==> config.mk <==
export PLATFORM = asap7
export DESIGN_NAME = tinyalu_param
export DESIGN_NICKNAME = d
export VERILOG_FILES = /design/src/rtl/tinyalu_param.sv
export SDC_FILE = /design/constraint.sdc
export NUM_CORES = 1
export LEC_CHECK = 0
export ABC_AREA = 1
export BUFFER_PORTS_ARGS = -buffer_cell BUFx2_ASAP7_75t_R
export CAP_MARGIN = 20
export CORE_MARGIN = 1
export CORE_UTILIZATION = 43
export CORNER = WC
export DETAILED_ROUTE_END_ITERATION = 7
export GPL_TIMING_DRIVEN = 0
export PLACE_DENSITY = 0.73
export SLEW_MARGIN = 10
export SYNTH_ARGS = -nofsm -noshare
export SYNTH_HDL_FRONTEND = slang
export SYNTH_SLANG_ARGS = --single-unit
==> constraint.sdc <==
# times in ps, capacitances in fF
create_clock -name clk -period 610 [get_ports clk]
set_input_delay 91.5 -clock clk [delete_from_list [all_inputs] [get_ports clk]]
set_output_delay 91.5 -clock clk [all_outputs]
set_load 0.5 [all_outputs]
==> src/rtl/tinyalu_param.sv <==
// WIDTH-bit add/and/xor/mul ALU with a registered start/done/busy handshake.
// Optional op 5 (sub) is built only when the TINYALU_SUB_EN macro is defined.
//
//   state  | meaning
//   S_IDLE | ready; single-cycle ops complete here, mul is accepted here
//   S_MUL  | iterative shift-add multiply, MUL_BITS of B per clock
module tinyalu_param #(
  parameter int WIDTH    = 8,
  parameter int MUL_BITS = 1
) (
  input  logic                 clk,
  input  logic                 reset_n,
  input  logic                 start,
  input  logic [2:0]           op,
  input  logic [WIDTH-1:0]     A,
  input  logic [WIDTH-1:0]     B,
  output logic                 busy,
  output logic                 done,
  output logic [2*WIDTH-1:0]   result
);

  localparam int N     = WIDTH / MUL_BITS;
  localparam int CNT_W = (N > 1) ? $clog2(N) : 1;
  localparam logic [CNT_W-1:0] CNT_LAST = CNT_W'(N - 1);

  localparam logic [2:0] OP_ADD = 3'd1;
  localparam logic [2:0] OP_AND = 3'd2;
  localparam logic [2:0] OP_XOR = 3'd3;
  localparam logic [2:0] OP_MUL = 3'd4;
`ifdef TINYALU_SUB_EN
  localparam logic [2:0] OP_SUB = 3'd5;
`endif

  typedef enum logic {S_IDLE, S_MUL} state_t;

  state_t               r_state;
  logic [2*WIDTH-1:0]   r_a_sh;
  logic [WIDTH-1:0]     r_b_sh;
  logic [2*WIDTH-1:0]   r_acc;
  logic [CNT_W-1:0]     r_cnt;
  logic [2*WIDTH-1:0]   r_result;
  logic                 r_done;
  logic                 r_busy;

  logic [WIDTH:0]       w_sum;
  logic                 w_sc_valid;
  logic [2*WIDTH-1:0]   w_sc_result;
  logic [2*WIDTH-1:0]   w_pp;
  logic [2*WIDTH-1:0]   w_acc_next;
`ifdef TINYALU_SUB_EN
  logic [WIDTH:0]       w_diff;
  assign w_diff = {1'b0, A} - {1'b0, B};
`endif

  assign w_sum = {1'b0, A} + {1'b0, B};

  always_comb begin
    w_sc_valid  = 1'b0;
    w_sc_result = '0;
    case (op)
      OP_ADD: begin
        w_sc_valid  = 1'b1;
        w_sc_result = {{(WIDTH-1){1'b0}}, w_sum};
      end
      OP_AND: begin
        w_sc_valid  = 1'b1;
        w_sc_result = {{WIDTH{1'b0}}, A & B};
      end
      OP_XOR: begin
        w_sc_valid  = 1'b1;
        w_sc_result = {{WIDTH{1'b0}}, A ^ B};
      end
`ifdef TINYALU_SUB_EN
      // Bit WIDTH of the extended difference is the borrow (A < B).
      OP_SUB: begin
        w_sc_valid  = 1'b1;
        w_sc_result = {{(WIDTH-1){1'b0}}, w_diff};
      end
`endif
      default: begin
        w_sc_valid  = 1'b0;
        w_sc_result = '0;
      end
    endcase
  end

  // A is pre-shifted and B consumed from the bottom, so each step needs no variable shifter.
  assign w_pp       = r_a_sh * {{(2*WIDTH-MUL_BITS){1'b0}}, r_b_sh[MUL_BITS-1:0]};
  assign w_acc_next = r_acc + w_pp;

  always_ff @(posedge clk or negedge reset_n) begin
    if (!reset_n) begin
      r_state  <= S_IDLE;
      r_a_sh   <= '0;
      r_b_sh   <= '0;
      r_acc    <= '0;
      r_cnt    <= '0;
      r_result <= '0;
      r_done   <= 1'b0;
      r_busy   <= 1'b0;
    end else begin
      r_done <= 1'b0;
      case (r_state)
        S_IDLE: begin
          if (start) begin
            if (op == OP_MUL) begin
              r_a_sh  <= {{WIDTH{1'b0}}, A};
              r_b_sh  <= B;
              r_acc   <= '0;
              r_cnt   <= '0;
              r_busy  <= 1'b1;
              r_state <= S_MUL;
            end else if (w_sc_valid) begin
              r_result <= w_sc_result;
              r_done   <= 1'b1;
            end
          end
        end
        S_MUL: begin
          r_acc  <= w_acc_next;
          r_a_sh <= r_a_sh << MUL_BITS;
          r_b_sh <= r_b_sh >> MUL_BITS;
          r_cnt  <= r_cnt + CNT_W'(1);
          if (r_cnt == CNT_LAST) begin
            r_result <= w_acc_next;
            r_done   <= 1'b1;
            r_busy   <= 1'b0;
            r_state  <= S_IDLE;
          end
        end
        default: r_state <= S_IDLE;
      endcase
    end
  end

  assign busy   = r_busy;
  assign done   = r_done;
  assign result = r_result;

endmodule

==> flow_summary.ini, run 1 <==
[status]
outcome = finished, final reports clean

[sta]
timing.hold.ws_ps = 14.54
rsz0062_at_grt = false
slew_headroom = 0.4413
slew_violations = 0
tightestPinTransition_ps = 178.8
finalCriticalPeriod_ps = 561.8
hold_violations = 0
min_period_over_period = 0.9210
clock_skew_ps = 6.541
fmax_mhz = 1780
setup-violations-final = 0
fin_tns_setup_ps = 0

[logic_synthesis]
avgSynthCellArea_um2 = 0.1273
ys_types = 35
synthFlopType = DFFASRHQNx1
synth_comb_area_leader = compound AO/OA/AOI/OAI gates
synth_area_um2 = 71.44
synth_xor_xnor_area_share = 0.03143
synthAdderAreaFrac = 0.007551
synth_compound_area_frac = 0.2822
yosysSeqAreaShare = 0.3290
async_reset_ff_frac = 1.000
netlist_instances = 561
ys_seq_elements = 62
yosysWarnings = 1
synth-simple-area-share = 0.2514

[placed_design]
place_hpwl_um = 1196
dpl-instance-area_um2 = 80.28
gp_congestion = 0.5930
place.port_buffers = 38
dp.cells = 756

[drt]
drc_errors = 0
drtIter0Drc = 95
first_pass_iters = 2
ant_nets = 0
drt_wl_total_um = 1491
via_count = 5202
wl_per_cell_um = 1.929
viasPerCell = 6.730

[die]
fp-row-count = 47
die_area_um2 = 221.7
start_util = 0.4380
ios = 40
dieWidth_um = 14.89
core_um2 = 163.1
fp.dieH_um = 14.89

[critical_path]
worstSetupStartpointType = flop
required_ps = 673
crit_slowest_cell = DFFASRHQNx1
arrival_ps = 624
cp_cell_sequence = BUFx12f > BUFx12f > NOR3x1 > INVx1 > FAx1 > NAND3x1 > OAI21x1 > AOI21x1 > OAI21x1 > OR2x2 > NAND2x2 > AOI21x1
critPathMaxFanout = 10
criticalPathCategory = flop to flop
crit_path_end_kind = flop
max_stage_delay_ps = 113

[cells_and_area]
fillers = 842
fin_nets = 698
regArea_um2 = 23.50
layout-area-overhead-vs-synth_pct = 14.80
num_antenna_cells = 0
instances_no_fill = 773
multiInputGateArea_um2 = 40.91
final_cell_area_um2 = 82.01
drive_above_1_share = 0.2518
layout_commonest_cell = INVx1
most-common-layout-cells = 107 x INVx1, 62 x DFFASRHQNx1, 62 x TIEHIx1, 61 x NOR2x1, 54 x BUFx2

[power]
p_leak_uw = 0.8103
power.density_nw_per_um2 = 6095
p_int_uw = 277.9
vdd_drop_max_v = 0.001811
power.share.sequential = 0.341
p_clk_frac = 0.140
p_sw_uw = 221.2
p_sw_frac = 0.4425
combPwrFrac = 0.519

[global_route]
track_usage = 0.08286
first_global_vias = 4855
grt_max_degree = 28
grt_pass1_wl_um = 2372
gr-total-overflow = 0

[cts]
cts_max_path_buffers = 2
clk_pin_slew_ps = 36
cts_tree = built
h-tree-depth = 3
cts_sinks = 62
worstSkewPairLatency_ps = 94
cts_made_buffers = 9
cts-root-buf = BUFx4

[run]
cap_violations = 0

[min_path]
holdCritPathClass = input port to asynchronous set/reset pin
## kinds of logic after synthesis
group / Yosys count
other: 1
flip-flops: 62
AND/OR/NAND/NOR: 176
AO/OA/AOI/OAI: 173
XOR/XNOR: 14
buffers and inverters: 132
adder cells (fa/ha/maj): 3
## critical path, delay by kind of cell (launching register included)
| family | cells | cell delay [ps] |
|---|---|---|
| AOI/OAI and AO/OA | 4 | 128 |
| adders and majority gates | 1 | 51 |
| buffers and inverters | 3 | 107 |
| DFF | 1 | 113 |
| and+or+nand+nor | 4 | 129 |
## worst paths after layout
kind	endpoint	depth (start not counted)	start	slack, ps
max in group asynchronous	r_b_sh[7]	4	reset_n	463
setup / recovery	result[10]	12	r_b_sh[0]	48
hold / removal	r_a_sh[2]	2	reset_n	15
min in group clk	r_b_sh[7]	2	B[7]	31
hold reg to reg	r_acc[14]	1	r_acc[14]	83
setup reg to reg	result[10]	12	r_b_sh[0]	48
## Yosys cell counts, types with 2 or more instances
cell type	n	area (um^2)
AO32x1	8	0.9331
OR2x2	6	0.5249
NOR2x1	61	5.336
INVx2	6	0.3499
AOI21x1	47	5.482
NAND3x1	6	0.9623
NAND2x1	34	2.974
AOI22x1	2	0.2916
NOR3x1	5	0.8019
AO21x1	22	1.925
NAND2x2	7	1.021
BUFx12f	3	0.7873
INVx1	107	4.680
BUFx2	16	1.166
XOR2x2	11	1.764
OAI21x1	50	5.832
DFFASRHQNx1	62	23.50
NOR3x2	4	1.166
AO22x1	10	1.312
AND2x2	31	2.712
AO221x1	14	2.041
AND3x1	12	1.050
OA21x2	15	1.531
NOR2x2	8	1.166
FAx1	2	0.4082
XNOR2x2	3	0.4811
## timing repair
action / CTS / global route
setup buffers: 0 / 0
setup endpoints to repair: 0 / 0
resized for setup: 0 / 0
hold endpoints to repair: 12 / 0
hold buffers: 1 / 0
## metal layers
layer	part of all wire	vias up	wire [um]	track usage
M1	-	1974	-	-
M2	0.38	2896	564	0.1936
M3	0.49	293	737	0.1676
M4	0.095	39	142	0.01675
M5	0.032	0	47	0.02495
M6	0	0	0	0
M7	0	-	0	0
## stage by stage
| stage | utilization | worst slack (ps) | power (uW) |
|---|---|---|---|
| after floorplan | - | 99.32 | 377.5 |
| after global placement | 0.4882 | 51.02 | 427.1 |
| after detailed placement | 0.4922 | 50.64 | 431.7 |
| after CTS | 0.5029 | 46.30 | 501.8 |
| after global routing | 0.5029 | 25.38 | 519.9 |
| final | 0.5029 | 48.22 | 499.9 |
## state kept, by name, summed over array words and instances (netlist names)
name and cells:
result 16, done 1, r_b_sh 8, r_acc 16, busy 1, r_cnt 3
r_a_sh 16, r_state 1
## area by class of cell
class,instances,share of cell area
multi-input cells,366,0.4988
flip-flops and latches,62,0.2866
inverters,113,0.06133
repair buffers,41,0.04267
well taps,94,0.03342
tie cells,62,0.03307
plain buffers,19,0.02382
clock buffers,10,0.01369
clock inverters,6,0.006578
## power by group through the flow
stage / registers, uW / logic, uW / clock network [uW]
after CTS: 171 / 260 / 71.3
after global routing: 173 / 273 / 73.8
after global placement: 172 / 255 / 0
after floorplan: 168 / 209 / 0
final: 170 / 260 / 70.0
after detailed placement: 173 / 259 / 0
Power figures use the tool's default switching activity.
==> run 2: changes to the inputs <==
--- a/config.mk
+++ b/config.mk
@@ -9,11 +9,11 @@
 export BUFFER_PORTS_ARGS = -buffer_cell BUFx2_ASAP7_75t_R
 export CAP_MARGIN = 20
 export CORE_MARGIN = 1
-export CORE_UTILIZATION = 43
+export CORE_UTILIZATION = 45
 export CORNER = WC
 export DETAILED_ROUTE_END_ITERATION = 7
 export GPL_TIMING_DRIVEN = 0
-export PLACE_DENSITY = 0.73
+export PLACE_DENSITY = 0.75
 export SLEW_MARGIN = 10
 export SYNTH_ARGS = -nofsm -noshare
 export SYNTH_HDL_FRONTEND = slang
==> flow_summary.ini, run 2 (synthesis results as in run 1) <==
[cells_and_area]
most-common-layout-cells = 107 x INVx1, 62 x DFFASRHQNx1, 62 x TIEHIx1, 61 x NOR2x1, 55 x BUFx2
layout_commonest_cell = INVx1
fin_nets = 698
multiInputGateArea_um2 = 40.91
final_util = 0.5271
num_antenna_cells = 0
fillers = 800
drive_above_1_share = 0.2518
layout-area-overhead-vs-synth_pct = 14.80
regArea_um2 = 23.50

[drt]
first_pass_iters = 4
via_count = 5282
viasPerCell = 6.851
wl_per_cell_um = 1.944
drtIter0Drc = 114
drc_errors = 0
ant_nets = 0
drt_wl_total_um = 1499

[sta]
min_period_over_period = 0.9280
fin_tns_setup_ps = 0
setup-violations-final = 0
clock_skew_ps = 6.813
slew_headroom = 0.4171
finalCriticalPeriod_ps = 566.1
slew_violations = 0
tightestPinTransition_ps = 186.5
fmax_mhz = 1767
hold_violations = 0
rsz0062_at_grt = false

[critical_path]
crit_path_end_kind = flop
cp_num_buf_inv = 4
crit_slowest_cell = DFFASRHQNx1
criticalPathCategory = flop to flop
cp_cell_sequence = BUFx12f > BUFx12f > NOR3x1 > INVx1 > FAx1 > NAND3x1 > INVx1 > AOI21x1 > NOR2x1 > OAI21x1 > NAND3x1 > NAND2x1 > AOI21x1
required_ps = 669
worstSetupStartpointType = flop
critPathMaxFanout = 10
arrival_ps = 625
crit_family = simple AND/OR/NAND/NOR gates
max_stage_delay_ps = 108

[placed_design]
place_hpwl_um = 1206
place.port_buffers = 38
gp_congestion = 0.5786

[power]
vdd_drop_max_v = 0.001672
power.density_nw_per_um2 = 6133
p_leak_uw = 0.8114

[cts]
cts_max_path_buffers = 2
clk_pin_slew_ps = 34
cts_tree = built
worstSkewPairLatency_ps = 91
cts_sinks = 62
h-tree-depth = 3
cts_made_buffers = 9
cts-root-buf = BUFx4

[min_path]
holdCritPathClass = input port to asynchronous set/reset pin

[die]
die_area_um2 = 213.2
ios = 40
fp-row-count = 46
core_um2 = 155.6
start_util = 0.4591
fp.dieH_um = 14.60
dieWidth_um = 14.60

[run]
cap_violations = 0

[global_route]
grt_pass1_wl_um = 2416
track_usage = 0.08837
gr-total-overflow = 0
first_global_vias = 4979
grt_max_degree = 27

[status]
outcome = finished, final reports clean
[run 2: changes by cell type in the layout (fill, tap and decap cells not counted)]
cell,previous run,this run
INVx6,1,0
BUFx8,0,1
BUFx2,54,55
INVx3,3,2
[run 2: power breakdown]
group | switching (uW) | internal [uW]
Clock | 37.2 | 34.4
Sequential | 32.3 | 138
Combinational | 151 | 109
Total | 220 | 282
[run 2: worst paths after layout]
path / start / to / slack, ps / cells past startpoint
max: r_b_sh[0] / result[14] / 44 / 13
min: reset_n / result[12] / 19 / 2
max reg2reg: r_b_sh[0] / result[14] / 44 / 13
min reg2reg: result[4] / result[4] / 83 / 1
max in group asynchronous: reset_n / r_a_sh[4] / 457 / 4
min in group clk: A[0] / r_a_sh[0] / 32 / 2
[run 2: cell type report]
type / count / share of cell area
tie: 62 / 0.03307
tap: 92 / 0.03271
clock buffer: 12 / 0.01671
clock inverter: 4 / 0.004267
sequential: 62 / 0.2866
timing repair buffer: 41 / 0.04267
buffer: 19 / 0.02382
inverter: 113 / 0.06133
multi-input combinational: 366 / 0.4988
[run 2: routing by layer]
layer  track usage  wire length [um]  vias up
M4         0.01701               158       41
M3          0.1848               760      333
M1               -                 -     1974
M2          0.2044               542     2934
M5         0.02163                37        0
M6               0                 0        0
M7               0                 0        -
[run 2: through the flow]
step                power, uW  instances  hold WS [ps]  instance area (um^2)  setup slack (ps)
floorplan               377.5        622         63.25                 74.11             99.32
global placement        426.9        752         82.63                 79.56             64.08
detailed placement      432.2        754         83.93                 80.22             56.48
CTS                     503.1        771         17.38                 82.01             50.97
global route            522.0        771         14.68                 82.01             25.34
finish                  503.0        771         18.82                 82.01             43.93
[run 2: worst reg2reg max path: cells and delay by family, from the launching register on]
kind	cells	stage delay [ps]
fa+ha+maj	1	54
flops	1	108
buf+inv	4	134
compound gates	3	76
simple gates	5	163
[run 2: what timing repair did]
item	in CTS	in global routing
setup buffers	0	0
hold endpoints to repair	13	0
gates resized for setup	0	0
hold buffers	1	0
==> run 3: changes to the inputs <==
--- a/config.mk
+++ b/config.mk
@@ -11,6 +11,7 @@
 export CORE_MARGIN = 1
 export CORE_UTILIZATION = 45
 export CORNER = WC
+export CTS_BUF_LIST = BUFx2_ASAP7_75t_R
 export DETAILED_ROUTE_END_ITERATION = 7
 export GPL_TIMING_DRIVEN = 0
 export PLACE_DENSITY = 0.75
==> flow_summary.ini, run 3 (synthesis results as in run 1) <==
[status]
outcome = finished, final reports clean

[die]
start_util = 0.4591
fp.dieH_um = 14.60
ios = 40
fp-row-count = 46
dieWidth_um = 14.60
die_area_um2 = 213.2
core_um2 = 155.6

[global_route]
first_global_vias = 4975
gr-total-overflow = 0
track_usage = 0.08847
grt_pass1_wl_um = 2415
grt_max_degree = 27

[sta]
rsz0062_at_grt = false
slew_violations = 0
setup_ws_ps = 37.62
hold_violations = 0
fmax_mhz = 1747
tightestPinTransition_ps = 186.0
setup-violations-final = 0
clock_skew_ps = 10.06
finalCriticalPeriod_ps = 572.4
min_period_over_period = 0.9383
slew_headroom = 0.4186
fin_tns_setup_ps = 0
timing.hold.ws_ps = 19.14

[cts]
cts_max_path_buffers = 2
cts_resized = 0
worstSkewPairLatency_ps = 99
cts_tree = built
cts_sinks = 62
h-tree-depth = 3
cts-root-buf = BUFx2
cts_made_buffers = 9
clk_pin_slew_ps = 56

[power]
power.share.sequential = 0.351
power_uw = 484.5
p_leak_uw = 0.7998
p_sw_frac = 0.4542
power.density_nw_per_um2 = 5940
vdd_drop_max_v = 0.001669
p_sw_uw = 220.1
p_int_uw = 263.6
p_clk_frac = 0.110
combPwrFrac = 0.539

[drt]
wl_m4_um = 149
drtIter0Drc = 93
drc_errors = 0
wl_m3_um = 756
drt_wl_total_um = 1491
wl_per_cell_um = 1.931
viasPerCell = 6.832
dr.max_layer_used = M5
ant_nets = 0
first_pass_iters = 4
wl_m2_um = 548
via_count = 5274

[cells_and_area]
instances_no_fill = 772
num_antenna_cells = 0
fin_nets = 699
layout-area-overhead-vs-synth_pct = 14.16
layout_commonest_cell = INVx1
most-common-layout-cells = 107 x INVx1, 65 x BUFx2, 62 x DFFASRHQNx1, 62 x TIEHIx1, 61 x NOR2x1
drive_above_1_share = 0.2529

[min_path]
holdCritPathClass = input port to flop
holdPathEnd = r_a_sh[0]
hold_start = A[0]
min_path_cells = 2

[critical_path]
crit_slowest_cell = DFFASRHQNx1
arrival_ps = 638
r2r_slack_ps = 38
worstReg2RegEnd = result[14]
criticalPathCategory = flop to flop
r2r-start = r_b_sh[0]
crit_path_end_kind = flop
crit_start = r_b_sh[0]
reg2reg_depth = 13
critPathMaxFanout = 10
max_stage_delay_ps = 113
worstSetupStartpointType = flop
cp_cell_sequence = BUFx12f > BUFx12f > NOR3x1 > INVx1 > FAx1 > NAND3x1 > INVx1 > AOI21x1 > NOR2x1 > OAI21x1 > NAND3x1 > NAND2x1 > AOI21x1
required_ps = 676
cp_num_buf_inv = 4
crit_family = simple AND/OR/NAND/NOR gates

[placed_design]
place_hpwl_um = 1206
place.port_buffers = 38
gp_congestion = 0.5786
dp.cells = 754
place_ws_ps = 56.48

[run]
cap_violations = 0
## run 3: power by group through the flow
stage               clock network [uW]  logic, uW  registers, uW
CTS                               53.9        261            170
finish                            53.4        261            170
global route                      57.1        274            173
global placement                     0        255            172
floorplan                            0        209            168
detailed placement                   0        259            173
## run 3: layout make-up
class                   instances  area, um^2
well taps                      92       2.683
tie cells                      62       2.712
clock buffers                  10      0.7290
fillers                       808       74.04
clock inverters                 6      0.4666
flip-flops and latches         62       23.50
plain buffers                  19       1.954
inverters                     113       5.030
repair buffers                 42       3.572
multi-input cells             366       40.91
## run 3: metrics by stage
stage / instance area [um^2] / util
after floorplan: 74.11 / -
after global placement: 79.56 / 0.5113
after detailed placement: 80.22 / 0.5156
after CTS: 81.49 / 0.5237
after global routing: 81.56 / 0.5242
final: 81.56 / 0.5242
## run 3: worst max-delay path by stage
stage                 endpoint  cells past startpoint
finish              result[14]                     13
detailed placement  result[14]                     13
CTS                 result[14]                     13
global route         result[6]                     12
floorplan           result[10]                     12
global placement    result[14]                     13
## run 3: metal layers
metal | GRT usage | vias to the layer above
M6 | 0 | 0
M2 | 0.2034 | 2919
M1 | - | 1976
M7 | 0 | -
M4 | 0.01982 | 39
M5 | 0.02046 | 0
M3 | 0.1848 | 340
## run 3: repair_timing
action,CTS,global route
hold buffers,1,1
endpoints found under the hold margin,13,12
setup buffers,0,0
